`config.mk`:
```
export PLATFORM = asap7
export DESIGN_NAME = coin_acceptor_flat
export DESIGN_NICKNAME = d
export VERILOG_FILES = /design/src/rtl/coin_acceptor_if.sv /design/src/rtl/coin_acceptor.sv /design/src/flat_wrapper.sv
export SDC_FILE = /design/constraint.sdc
export NUM_CORES = 1
export LEC_CHECK = 0
export BUFFER_PORTS_ARGS = -buffer_cell BUFx2_ASAP7_75t_R
export CORE_AREA = 1 1 7.2 7.4
export CORNER = TC
export CTS_BUF_LIST = BUFx16f_ASAP7_75t_R
export CTS_CLUSTER_SIZE = 8
export DETAILED_ROUTE_END_ITERATION = 10
export DIE_AREA = 0 0 8.2 8.4
export PLACE_DENSITY = 0.82
export SYNTH_ARGS = -nofsm -noshare
export SYNTH_HDL_FRONTEND = slang
export SYNTH_SLANG_ARGS = --single-unit
```
`constraint.sdc`:
```
# times in ps, capacitances in fF
create_clock -name clk -period 240 [get_ports clk]
set_input_delay 12 -clock clk [delete_from_list [all_inputs] [get_ports clk]]
set_output_delay 12 -clock clk [all_outputs]
set_load 1 [all_outputs]
```
`src/rtl/coin_acceptor_if.sv`:
```
// Coin acceptor bus: raw sensor lines and enable in, coin code/reject/occupancy out.
interface coin_acceptor_if #(
  parameter int FIFO_DEPTH = 4
);
  logic                          coin5_raw;
  logic                          coin10_raw;
  logic                          accept_en;
  logic [1:0]                    in_code;
  logic                          coin_reject;
  logic [$clog2(FIFO_DEPTH):0]   fifo_count;

  modport master (
    output coin5_raw, coin10_raw, accept_en,
    input  in_code, coin_reject, fifo_count
  );

  modport slave (
    input  coin5_raw, coin10_raw, accept_en,
    output in_code, coin_reject, fifo_count
  );
endinterface

```
`src/rtl/coin_acceptor.sv`:
```
// Coin acceptor front end: synchronise and debounce the $5/$10 sensors, detect
// coin edges, queue accepted coins and issue each as a one-cycle code plus gap.
//
// state   | meaning
// --------+--------------------------------------------------------------
// S_IDLE  | in_code=00, waiting for a queued coin while accept_en=1
// S_ISSUE | in_code carries the popped coin for exactly one cycle
// S_GAP   | in_code=00 for GAP_CYCLES cycles; may pop the next coin on its last cycle
module coin_acceptor #(
  parameter int DEBOUNCE_CYCLES = 4,
  parameter int FIFO_DEPTH      = 4,
  parameter int GAP_CYCLES      = 1
) (
  input  logic           clk,
  input  logic           reset,
  coin_acceptor_if.slave bus
);

  localparam int PTR_W = $clog2(FIFO_DEPTH);
  localparam int CNT_W = PTR_W + 1;
  localparam int DB_W  = (DEBOUNCE_CYCLES > 1) ? $clog2(DEBOUNCE_CYCLES) : 1;
  localparam int GAP_W = (GAP_CYCLES > 1) ? $clog2(GAP_CYCLES) : 1;

  typedef enum logic [1:0] {
    S_IDLE  = 2'd0,
    S_ISSUE = 2'd1,
    S_GAP   = 2'd2
  } state_t;

  // Reset is asserted asynchronously but released in step with clk.
  logic rst_meta_q, rst_sync_q;
  logic rst_n;

  // Two-flop release synchroniser for the external reset.
  always_ff @(posedge clk or negedge reset) begin
    if (!reset) begin
      rst_meta_q <= 1'b0;
      rst_sync_q <= 1'b0;
    end else begin
      rst_meta_q <= 1'b1;
      rst_sync_q <= rst_meta_q;
    end
  end

  assign rst_n = rst_sync_q;

  // Index 0 is the $5 line, index 1 the $10 line.
  logic [1:0]      raw;
  logic [1:0]      meta_q, sync_q;
  logic [1:0]      deb_q, deb_d, deb_dly_q;
  logic [DB_W-1:0] db_cnt_q [2];
  logic [DB_W-1:0] db_cnt_d [2];
  logic [1:0]      ev;

  assign raw = {bus.coin10_raw, bus.coin5_raw};

  // Debounce: count consecutive samples that disagree with the debounced level.
  always_comb begin
    deb_d = deb_q;
    for (int i = 0; i < 2; i++) begin
      db_cnt_d[i] = '0;
      if (sync_q[i] != deb_q[i]) begin
        if (db_cnt_q[i] == DB_W'(DEBOUNCE_CYCLES - 1)) begin
          deb_d[i] = ~deb_q[i];
        end else begin
          db_cnt_d[i] = db_cnt_q[i] + DB_W'(1);
        end
      end
    end
  end

  // Sensor synchronisers, debounced levels and their one-cycle-delayed copies.
  always_ff @(posedge clk or negedge rst_n) begin
    if (!rst_n) begin
      meta_q    <= '0;
      sync_q    <= '0;
      deb_q     <= '0;
      deb_dly_q <= '0;
      for (int i = 0; i < 2; i++) db_cnt_q[i] <= '0;
    end else begin
      meta_q    <= raw;
      sync_q    <= meta_q;
      deb_q     <= deb_d;
      deb_dly_q <= deb_q;
      for (int i = 0; i < 2; i++) db_cnt_q[i] <= db_cnt_d[i];
    end
  end

  // Only rising debounced edges are coins; release of a sensor is ignored.
  assign ev = deb_q & ~deb_dly_q;

  logic                  full, push, pop, reject_d, reject_q;
  logic [CNT_W-1:0]      fifo_count_q;
  logic [PTR_W-1:0]      wr_ptr_q, rd_ptr_q;
  logic [FIFO_DEPTH-1:0] fifo_mem_q;

  // Full is judged before any pop this cycle, so a coin at full is returned.
  assign full     = (fifo_count_q == CNT_W'(FIFO_DEPTH));
  assign push     = (ev[0] ^ ev[1]) & bus.accept_en & ~full;
  assign reject_d = (ev[0] | ev[1]) & ~push;

  state_t          state_q, state_d;
  logic [GAP_W-1:0] gap_cnt_q, gap_cnt_d;
  logic [1:0]      in_code_q, in_code_d;
  logic            can_pop;
  logic [1:0]      head_code;

  assign can_pop   = (fifo_count_q != '0) & bus.accept_en;
  assign head_code = fifo_mem_q[rd_ptr_q] ? 2'b10 : 2'b01;

  // Issue FSM next state; a coin may be popped straight out of the last gap cycle.
  always_comb begin
    state_d   = state_q;
    gap_cnt_d = gap_cnt_q;
    in_code_d = 2'b00;
    pop       = 1'b0;
    case (state_q)
      S_IDLE: begin
        if (can_pop) begin
          pop       = 1'b1;
          in_code_d = head_code;
          state_d   = S_ISSUE;
        end
      end
      S_ISSUE: begin
        gap_cnt_d = GAP_W'(GAP_CYCLES - 1);
        state_d   = S_GAP;
      end
      S_GAP: begin
        if (gap_cnt_q != '0) begin
          gap_cnt_d = gap_cnt_q - GAP_W'(1);
        end else if (can_pop) begin
          pop       = 1'b1;
          in_code_d = head_code;
          state_d   = S_ISSUE;
        end else begin
          state_d = S_IDLE;
        end
      end
      default: state_d = S_IDLE;
    endcase
  end

  // FSM state, gap down-counter and registered outputs.
  always_ff @(posedge clk or negedge rst_n) begin
    if (!rst_n) begin
      state_q   <= S_IDLE;
      gap_cnt_q <= '0;
      in_code_q <= 2'b00;
      reject_q  <= 1'b0;
    end else begin
      state_q   <= state_d;
      gap_cnt_q <= gap_cnt_d;
      in_code_q <= in_code_d;
      reject_q  <= reject_d;
    end
  end

  // Coin queue: one bit per entry (0 = $5, 1 = $10), pointers wrap naturally.
  always_ff @(posedge clk or negedge rst_n) begin
    if (!rst_n) begin
      fifo_mem_q   <= '0;
      wr_ptr_q     <= '0;
      rd_ptr_q     <= '0;
      fifo_count_q <= '0;
    end else begin
      if (push) begin
        fifo_mem_q[wr_ptr_q] <= ev[1];
        wr_ptr_q             <= wr_ptr_q + PTR_W'(1);
      end
      if (pop) begin
        rd_ptr_q <= rd_ptr_q + PTR_W'(1);
      end
      case ({push, pop})
        2'b10:   fifo_count_q <= fifo_count_q + CNT_W'(1);
        2'b01:   fifo_count_q <= fifo_count_q - CNT_W'(1);
        default: fifo_count_q <= fifo_count_q;
      endcase
    end
  end

  assign bus.in_code     = in_code_q;
  assign bus.coin_reject = reject_q;
  assign bus.fifo_count  = fifo_count_q;

endmodule

```
`src/flat_wrapper.sv`:
```
// flat-port wrapper written by rule: the top's interface ports become plain ports
module coin_acceptor_flat 
#(
  parameter int DEBOUNCE_CYCLES = 4,
  parameter int FIFO_DEPTH      = 4,
  parameter int GAP_CYCLES      = 1
)
  (clk, reset, bus_coin5_raw, bus_coin10_raw, bus_accept_en, bus_in_code, bus_coin_reject, bus_fifo_count);
  coin_acceptor_if #(.FIFO_DEPTH(FIFO_DEPTH)) bus_i ();
  input  logic clk;
  input  logic reset;
  input wire logic [$bits(bus_i.coin5_raw)-1:0] bus_coin5_raw;
  input wire logic [$bits(bus_i.coin10_raw)-1:0] bus_coin10_raw;
  input wire logic [$bits(bus_i.accept_en)-1:0] bus_accept_en;
  output wire logic [$bits(bus_i.in_code)-1:0] bus_in_code;
  output wire logic [$bits(bus_i.coin_reject)-1:0] bus_coin_reject;
  output wire logic [$bits(bus_i.fifo_count)-1:0] bus_fifo_count;
  assign bus_i.coin5_raw = bus_coin5_raw;
  assign bus_i.coin10_raw = bus_coin10_raw;
  assign bus_i.accept_en = bus_accept_en;
  assign bus_in_code = bus_i.in_code;
  assign bus_coin_reject = bus_i.coin_reject;
  assign bus_fifo_count = bus_i.fifo_count;
  coin_acceptor #(.DEBOUNCE_CYCLES(DEBOUNCE_CYCLES), .FIFO_DEPTH(FIFO_DEPTH), .GAP_CYCLES(GAP_CYCLES)) u_core (.clk(clk), .reset(reset), .bus(bus_i));
endmodule
```
==> impl_metrics.env, run 1 <==
export IMPL_pin_count=11
export IMPL_synthTopCellsByArea="DFFASRHQNx1, AND2x2, AOI21x1, XNOR2x2, INVx1"
export IMPL_skew_ps=2.29
export IMPL_rr_startpoint="u_core.deb_q[1]"
export IMPL_core_um2=38.2
export IMPL_cts_tree="built"
export IMPL_vias=1154
export IMPL_synthArstFlopShare=1.00
export IMPL_drc=0
export IMPL_cts_sinks=29
export IMPL_grt_remaining_overflow=0
export IMPL_synth_distinct_cells=25
export IMPL_post_route_period_util=0.978
export IMPL_fmax_mhz=4260
export IMPL_drt_iter0_markers=48
export IMPL_antenna_cells=0
export IMPL_cts_root_buffer="BUFx16f"
export IMPL_synthCells=115
export IMPL_rsz0062_at_grt="no"
export IMPL_pwr_density_cell_nw_per_um2=30500
export IMPL_worstReg2RegEnd="u_core.bus.fifo_count[2]"
export IMPL_cts_htree_levels=2
export IMPL_track_usage=0.0588
export IMPL_top_layer="M5"
export IMPL_layout_drive_gt1_share=0.345
export IMPL_drt_vias_per_instance=5.25
export IMPL_finalWirelength_um=286
export IMPL_rows=23
export IMPL_worstMarginPinSlew_ps=114
export IMPL_maxSlewViolCount=0
export IMPL_drt_pass1_iter_count=3
export IMPL_fin_crit_ps=235
export IMPL_synth_seq_cells=29
export IMPL_crit_arrival_ps=255
export IMPL_wl_m4_um=17
export IMPL_syn_to_final_growth_pct=31.9
export IMPL_syn_area_um2=19.1
export IMPL_synth_largest_area_cell="DFFASRHQNx1"
export IMPL_yosys_warnings=1
export IMPL_timing_hold_ws_ps=9.05
export IMPL_wl_m2_um=99
export IMPL_dieWidth_um=8.20
export IMPL_io_buffers=10
export IMPL_maxSlewHeadroom=0.644
export IMPL_grt_pass1_wl_um=501
export IMPL_netlist_area_leader_share=0.575
export IMPL_ys_top_cells_by_count="DFFASRHQNx1, INVx1, AND2x2"
export IMPL_detail_route_wl_per_cell_um=1.30
export IMPL_critPathKind="register to register"
export IMPL_crit_fanout=9
export IMPL_start_util=0.500
export IMPL_ir_worst_vdd_uv=10300
export IMPL_grt_pass1_vias=1179
export IMPL_instances_no_fill=220
export IMPL_wl_m3_um=161
export IMPL_outcome="complete, no violations"
export IMPL_synth_flop_cell="DFFASRHQNx1"
export IMPL_r2r_slack_ps=5
export IMPL_required_ps=260
export IMPL_ys_seq_area_frac=0.575
export IMPL_chipHeight_um=8.40
export IMPL_p_leak_nw=16.2
export IMPL_setup_viol=0
export IMPL_clkLatencyLatePin_ps=39
export IMPL_fin_nets=179
export IMPL_clkTransAtPathRegs_ps=9
export IMPL_cp_end_kind="register"
export IMPL_cts_buffers=5
export IMPL_finalHoldViolCount=0
export IMPL_placed_cells=204
export IMPL_fp_dieArea_um2=68.9
export IMPL_hold_class="input pin to async pin"
export IMPL_setup_tns_final_ps=0
export IMPL_start_kind="register"
export IMPL_gp_congestion=0.463
export IMPL_clock_path_buffers=2
export IMPL_reg2reg_depth=5
export IMPL_maxCapViolations=0
export IMPL_yosysMostFrequentCell="DFFASRHQNx1"
export IMPL_dpl_hpwl_um=217
export IMPL_ant_nets=0
export IMPL_post_cts_resized=0
export IMPL_fillCellCount=194
export IMPL_avgSynthCellArea_um2=0.166
export IMPL_grt_max_degree=16
==> cell usage in the layout, fill, tap and decap left out, types with 2 or more instances in the layout <==
master	instances
AND2x2	11
AND4x1	3
AO21x1	2
AOI21x1	8
BUFx16f	5
BUFx2	17
BUFx3	7
DFFASRHQNx1	29
INVx1	19
INVx3	2
NAND2x1	4
NOR2x1	6
OA211x2	3
OA21x2	2
OAI21x1	3
OR3x1	3
OR4x1	3
TIEHIx1	30
XNOR2x2	5
XOR2x2	4
==> flip-flops by register name (all words and copies together) (netlist names), 2 cells and up <==
signal and count:
u_core.meta_q 2, u_core.wr_ptr_q 2, u_core.deb_dly_q 2, u_core.bus.fifo_count 3
u_core.deb_q 2, u_core.rd_ptr_q 2, u_core.sync_q 2, u_core.bus.in_code 2
u_core.db_cnt_q 4, u_core.fifo_mem_q 4
==> cells by family (layout without fill, tap and decap cells) <==
logic type             count (synthesis)  in the layout  share of synthesized area
AO/OA/AOI/OAI                         21             21                      0.130
AND/OR/NAND/NOR                       33             33                      0.157
buffers and inverters                 22             52                     0.0602
other                                  1             30                    0.00229
XOR/XNOR                               9              9                     0.0755
flip-flops                            29             29                      0.575
==> layer usage <==
metal,vias up,GRT usage
M6,0,0
M2,658,0.113
M5,0,0.0291
M1,454,-
M7,-,0
M3,34,0.125
M4,8,0.0216
==> per-stage QoR <==
step                setup slack [ps]  power (mW)  cell area (um^2)  utilization
finish                          5.34       0.769              25.2        0.660
global route                   0.134       0.796              25.2        0.660
CTS                             4.37       0.764              25.0        0.655
detailed placement              5.87       0.555              22.8        0.597
global placement                9.94       0.545              22.8        0.597
floorplan                      0.332       0.500              20.4            -
==> power breakdown <==
group | total, mW | switching, mW | internal, mW
clock network | 0.205 | 0.0595 | 0.145
logic | 0.292 | 0.134 | 0.158
registers | 0.272 | 0.0529 | 0.219
total | 0.769 | 0.246 | 0.522
==> final cells by class <==
cell class / instances / area [um^2] / area share
inverters: 20 / 0.933 / 0.0370
multi-input cells: 63 / 6.94 / 0.275
tie cells: 30 / 1.31 / 0.0520
clock inverters: 2 / 0.102 / 0.00405
well taps: 46 / 1.34 / 0.0532
repair buffers: 25 / 2.00 / 0.0792
clock buffers: 5 / 1.60 / 0.0636
flip-flops and latches: 29 / 11.0 / 0.436
==> critical path, cell delays in order, from the launching register on <==
cell         delay, ps
DFFASRHQNx1         70
INVx3               13
OA211x2             31
OA21x2              38
AND5x1              45
AO21x2              18
==> timing repair <==
item / CTS / global route
hold buffers: 7 / 0
setup buffers: 0 / 2
endpoints found under the setup margin: 0 / 1
endpoints found under the hold margin: 4 / 0
==> worst max path at each step <==
stage                             startpoint                       end  slack, ps  depth (start not counted)
finish                       u_core.deb_q[1]  u_core.bus.fifo_count[2]          5                          5
global placement             u_core.deb_q[0]  u_core.bus.fifo_count[2]         10                          5
detailed placement           u_core.deb_q[0]  u_core.bus.fifo_count[2]          6                          5
global route                 u_core.deb_q[0]  u_core.bus.fifo_count[2]        0.1                          5
CTS                          u_core.deb_q[0]  u_core.bus.fifo_count[2]          4                          5
floorplan           u_core.bus.fifo_count[1]  u_core.bus.fifo_count[2]        0.3                          6
Power figures use the tool's default switching activity.
==> run 2: changes to the inputs <==
--- a/config.mk
+++ b/config.mk
@@ -13,6 +13,7 @@
 export DETAILED_ROUTE_END_ITERATION = 10
 export DIE_AREA = 0 0 8.2 8.4
 export PLACE_DENSITY = 0.82
+export SETUP_SLACK_MARGIN = 10.0
 export SYNTH_ARGS = -nofsm -noshare
 export SYNTH_HDL_FRONTEND = slang
 export SYNTH_SLANG_ARGS = --single-unit
==> impl_metrics.env, run 2 (synthesis results as in run 1) <==
export IMPL_outcome="complete, no violations"
export IMPL_drc=0
export IMPL_grt_pass1_wl_um=453
export IMPL_cts_htree_levels=2
export IMPL_gp_congestion=0.499
export IMPL_fillCellCount=171
export IMPL_p_sw_uw=255
export IMPL_grt_use_m4=0.0294
export IMPL_fp_dieArea_um2=68.9
export IMPL_cts_root_buffer="BUFx16f"
export IMPL_hold_class="input pin to async pin"
export IMPL_chipHeight_um=8.40
export IMPL_reg2reg_depth=5
export IMPL_p_total_uw=792
export IMPL_detail_route_wl_per_cell_um=1.18
export IMPL_p_int_uw=537
export IMPL_crit_fanout=8
export IMPL_layout_setup_ws_ps=16.5
export IMPL_critPathKind="register to register"
export IMPL_vias=1174
export IMPL_setup_viol=0
export IMPL_final_cell_mix="TIEHIx1, DFFASRHQNx1, INVx1, BUFx2"
export IMPL_start_util=0.500
export IMPL_pin_count=11
export IMPL_maxSlewHeadroom=0.640
export IMPL_p_leak_nw=17.0
export IMPL_rows=23
export IMPL_grt_max_degree=15
export IMPL_skew_ps=1.97
export IMPL_clkLatencyLatePin_ps=39
export IMPL_cp_end_kind="register"
export IMPL_finalWirelength_um=266
export IMPL_grt_remaining_overflow=0
export IMPL_rsz0062_at_grt="yes"
export IMPL_setup_tns_final_ps=0
export IMPL_post_route_period_util=0.931
export IMPL_cts_sinks=29
export IMPL_clock_path_buffers=2
export IMPL_final_common_cell="TIEHIx1"
export IMPL_cp_startpoint="u_core.deb_q[1]"
export IMPL_grt_util_m3=0.105
export IMPL_antenna_cells=0
export IMPL_clkTransAtPathRegs_ps=10
export IMPL_finalHoldViolCount=0
export IMPL_drt_iter0_markers=8
export IMPL_p_seq_frac=0.342
export IMPL_cts_tree="built"
export IMPL_grt_busiest_layer="M2"
export IMPL_fin_nets=183
export IMPL_placed_cells=204
export IMPL_layout_drive_gt1_share=0.374
export IMPL_track_usage=0.0546
export IMPL_maxSlewViolCount=0
export IMPL_cts_buffers=5
export IMPL_swShare=0.322
export IMPL_drt_pass1_iter_count=2
export IMPL_ant_nets=0
export IMPL_pwr_share_clk=0.270
export IMPL_instances_no_fill=225
export IMPL_grt_pass1_vias=1111
export IMPL_crit_arrival_ps=243
export IMPL_dieWidth_um=8.20
export IMPL_maxCapViolations=0
export IMPL_fin_crit_ps=223
export IMPL_ir_worst_vdd_uv=10900
export IMPL_preCtsSetupSlack_ps=12.4
export IMPL_core_um2=38.2
export IMPL_worstMarginPinSlew_ps=115
export IMPL_rr_startpoint="u_core.deb_q[1]"
export IMPL_required_ps=260
export IMPL_grtUsagem2=0.112
export IMPL_drt_vias_per_instance=5.22
export IMPL_pwr_density_cell_nw_per_um2=30600
export IMPL_fmax_mhz=4480
export IMPL_start_kind="register"
export IMPL_io_buffers=10
export IMPL_syn_to_final_growth_pct=35.5
export IMPL_comb_power_share=0.387
export IMPL_dpl_hpwl_um=195
-- run 2: power by group through the flow --
stage	combinational (mW)	clock, mW	sequential [mW]
detailed placement	0.281	0	0.273
finish	0.307	0.214	0.271
global placement	0.277	0	0.271
CTS	0.288	0.216	0.271
global route	0.322	0.223	0.276
floorplan	0.234	0	0.269
-- run 2: worst max-delay path, cell delays in order, from the launching register on --
cell         delay [ps]
DFFASRHQNx1          71
INVx3                12
OA211x2              33
OAI21x1              28
OR4x1                46
NAND2x1              12
-- run 2: repair_timing --
item / CTS / global route
gates cloned: 0 / 1
hold endpoints to repair: 4 / 0
resized for setup: 0 / 1
pin swaps: 0 / 7
setup buffers: 1 / 4
endpoints found under the setup margin: 1 / 4
hold buffers: 7 / 0
-- run 2: cell type report --
cell class,count,area [um^2],share of cell area
Inverter,20,0.933,0.0360
Tie cell,30,1.31,0.0506
Clock inverter,3,0.204,0.00787
Sequential cell,29,11.0,0.424
Tap cell,46,1.34,0.0517
Multi-Input combinational cell,64,7.28,0.281
Timing Repair Buffer,28,2.26,0.0872
Clock buffer,5,1.60,0.0619
-- run 2: final timing paths --
| check | end | slack [ps] |
|---|---|---|
| max | u_core.fifo_mem_q[3] | 17 |
| min | u_core.rst_meta_q | 8 |
| max reg2reg | u_core.fifo_mem_q[3] | 17 |
| min reg2reg | u_core.sync_q[1] | 48 |
| max in group asynchronous | u_core.bus.in_code[1] | 98 |
| min in group clk | u_core.meta_q[1] | 10 |
-- run 2: per-layer routing --
layer / vias up / wire length (um)
M2: 658 / 101
M4: 9 / 22
M5: 0 / 6
M6: 0 / 0
M7: - / 0
M3: 42 / 136
M1: 465 / -
-- run 2: per-stage QoR --
step	cell area (um^2)	utilization	hold slack (ps)
2_1_floorplan	20.6	-	-9.16
3_3_place_gp	23.0	0.602	4.29
3_5_place_dp	23.0	0.602	4.49
4_1_cts	25.4	0.665	8.27
5_1_grt	25.9	0.678	7.32
6_report	25.9	0.678	8.42
==> run 3: changes to the inputs <==
--- a/config.mk
+++ b/config.mk
@@ -9,7 +9,7 @@
 export CORE_AREA = 1 1 7.2 7.4
 export CORNER = TC
 export CTS_BUF_LIST = BUFx16f_ASAP7_75t_R
-export CTS_CLUSTER_SIZE = 8
+export CTS_CLUSTER_SIZE = 12
 export DETAILED_ROUTE_END_ITERATION = 10
 export DIE_AREA = 0 0 8.2 8.4
 export PLACE_DENSITY = 0.82
==> constraint.sdc (replaced) <==
# times in ps, capacitances in fF
create_clock -name clk -period 190 [get_ports clk]
set_input_delay 9.5 -clock clk [delete_from_list [all_inputs] [get_ports clk]]
set_output_delay 9.5 -clock clk [all_outputs]
set_load 1 [all_outputs]
==> impl_metrics.env, run 3 (synthesis results as in run 1) <==
export IMPL_rows=23
export IMPL_critPathTopFamily="flip-flops"
export IMPL_chipHeight_um=8.40
export IMPL_crit_fanout=8
export IMPL_final_cell_mix="TIEHIx1, DFFASRHQNx1, BUFx3, BUFx2, INVx1"
export IMPL_wl_m3_um=179
export IMPL_drc=0
export IMPL_core_um2=38.2
export IMPL_wl_m2_um=106
export IMPL_cp_cell_sequence="INVx3, OA211x2, OAI21x1, OR4x1, OAI21x1"
export IMPL_cp_common_cell="OAI21x1"
export IMPL_maxSlewHeadroom=0.759
export IMPL_clkTransAtPathRegs_ps=9
export IMPL_layout_drive_gt1_share=0.432
export IMPL_ir_worst_vdd_uv=14700
export IMPL_cp_slowest_stage_delay_ps=72
export IMPL_track_usage=0.0615
export IMPL_finalWirelength_um=312
export IMPL_cts_sinks=29
export IMPL_grt_pass1_vias=1224
export IMPL_drt_iter0_markers=10
export IMPL_setup_tns_final_ps=-314
export IMPL_vias=1251
export IMPL_top_layer="M5"
export IMPL_worstMarginPinSlew_ps=77.2
export IMPL_path_buf_inv=1
export IMPL_hold_class="input pin to async pin"
export IMPL_grt_pass1_wl_um=515
export IMPL_ant_nets=0
export IMPL_pin_count=11
export IMPL_post_route_period_util=1.20
export IMPL_cts_root_buffer="BUFx16f"
export IMPL_clock_path_buffers=2
export IMPL_required_ps=208
export IMPL_start_kind="register"
export IMPL_fmax_mhz=4400
export IMPL_gp_congestion=0.477
export IMPL_crit_arrival_ps=245
export IMPL_cts_tree="built"
export IMPL_design_area_um2=27.3
export IMPL_layout_setup_ws_ps=-37.3
export IMPL_cpMaxStageDelayCell="DFFASRHQNx1"
export IMPL_cts_htree_levels=2
export IMPL_p_leak_nw=18.9
export IMPL_outcome="finished with violations"
export IMPL_drt_vias_per_instance=5.30
export IMPL_fin_crit_ps=227
export IMPL_rsz0062_at_grt="yes"
export IMPL_start_util=0.500
export IMPL_antenna_cells=0
export IMPL_p_total_mw=1.08
export IMPL_wl_m4_um=20
export IMPL_clkLatencyLatePin_ps=39
export IMPL_cts_buffers=5
export IMPL_syn_to_final_growth_pct=42.8
export IMPL_io_buffers=10
export IMPL_finalHoldViolCount=0
export IMPL_fin_nets=194
export IMPL_fin_util=0.714
export IMPL_drt_pass1_iter_count=2
export IMPL_dpl_hpwl_um=217
export IMPL_grt_max_degree=28
export IMPL_dieWidth_um=8.20
export IMPL_cp_end_kind="register"
export IMPL_grt_remaining_overflow=0
export IMPL_setup_viol=14
export IMPL_violations="setup timing"
export IMPL_skew_ps=1.97
export IMPL_fillCellCount=175
export IMPL_detail_route_wl_per_cell_um=1.32
export IMPL_placed_area_um2=23.8
export IMPL_pwr_density_cell_nw_per_um2=39500
export IMPL_final_common_cell="TIEHIx1"
export IMPL_maxSlewViolCount=0
export IMPL_critPathKind="register to register"
export IMPL_maxCapViolations=0
export IMPL_fp_dieArea_um2=68.9
[run 3: changes by cell type in the layout (fill, tap and decap cells not counted), sizes merged]
cell and change:
BUF +11
[run 3: per-layer routing]
layer | track usage | vias to the layer above
M7 | 0 | -
M6 | 0 | 0
M5 | 0.0194 | 0
M4 | 0.0294 | 7
M3 | 0.145 | 48
M2 | 0.105 | 709
M1 | - | 487
[run 3: area by class of cell]
class | instances | area (um^2) | share of cell area
Clock buffer | 5 | 1.60 | 0.0587
Clock inverter | 3 | 0.175 | 0.00641
Inverter | 20 | 1.02 | 0.0374
Multi-Input combinational cell | 64 | 7.51 | 0.275
Sequential cell | 29 | 11.0 | 0.403
Tap cell | 46 | 1.34 | 0.0491
Tie cell | 30 | 1.31 | 0.0481
Timing Repair Buffer | 39 | 3.35 | 0.123
[run 3: path summary, 6_finish.rpt]
path | from | endpoint | slack, ps | cells after the start
setup / recovery | u_core.deb_q[0] | u_core.fifo_mem_q[1] | -37 | 5
hold / removal | reset | u_core.rst_n | 6 | 4
setup reg to reg | u_core.deb_q[0] | u_core.fifo_mem_q[1] | -37 | 5
hold reg to reg | u_core.rst_meta_q | u_core.rst_n | 46 | 1
max in group asynchronous | u_core.rst_n | u_core.rd_ptr_q[0] | 94 | 2
min in group clk | bus_coin5_raw | u_core.meta_q[0] | 7 | 3
[run 3: through the flow]
stage / hold WS (ps) / instances / setup WS (ps)
final: 6.45 / 236 / -37.3
after CTS: 5.80 / 232 / -33.7
after floorplan: -11.7 / 144 / -39.0
after global routing: 5.54 / 236 / -42.0
after detailed placement: 1.85 / 213 / -34.1
after global placement: 1.79 / 213 / -28.5
[run 3: worst reg2reg max path, delay by kind of cell, from the launching register on]
kind | cells | stage delay [ps]
compound gates | 3 | 72
buf+inv | 1 | 14
simple gates | 1 | 48
flops | 1 | 72
[run 3: timing repair]
item	4_1_cts	5_1_grt
setup endpoints to repair	14	16
setup buffers	3	5
hold endpoints to repair	4	0
cloned	1	0
resized for setup	4	11
pin swaps	11	7
hold buffers	7	0
[run 3: report_power, final]
group / switching (mW) / internal (mW) / total [mW]
logic: 0.204 / 0.268 / 0.472
clock network: 0.0803 / 0.185 / 0.265
registers: 0.0656 / 0.277 / 0.343
total: 0.350 / 0.730 / 1.08
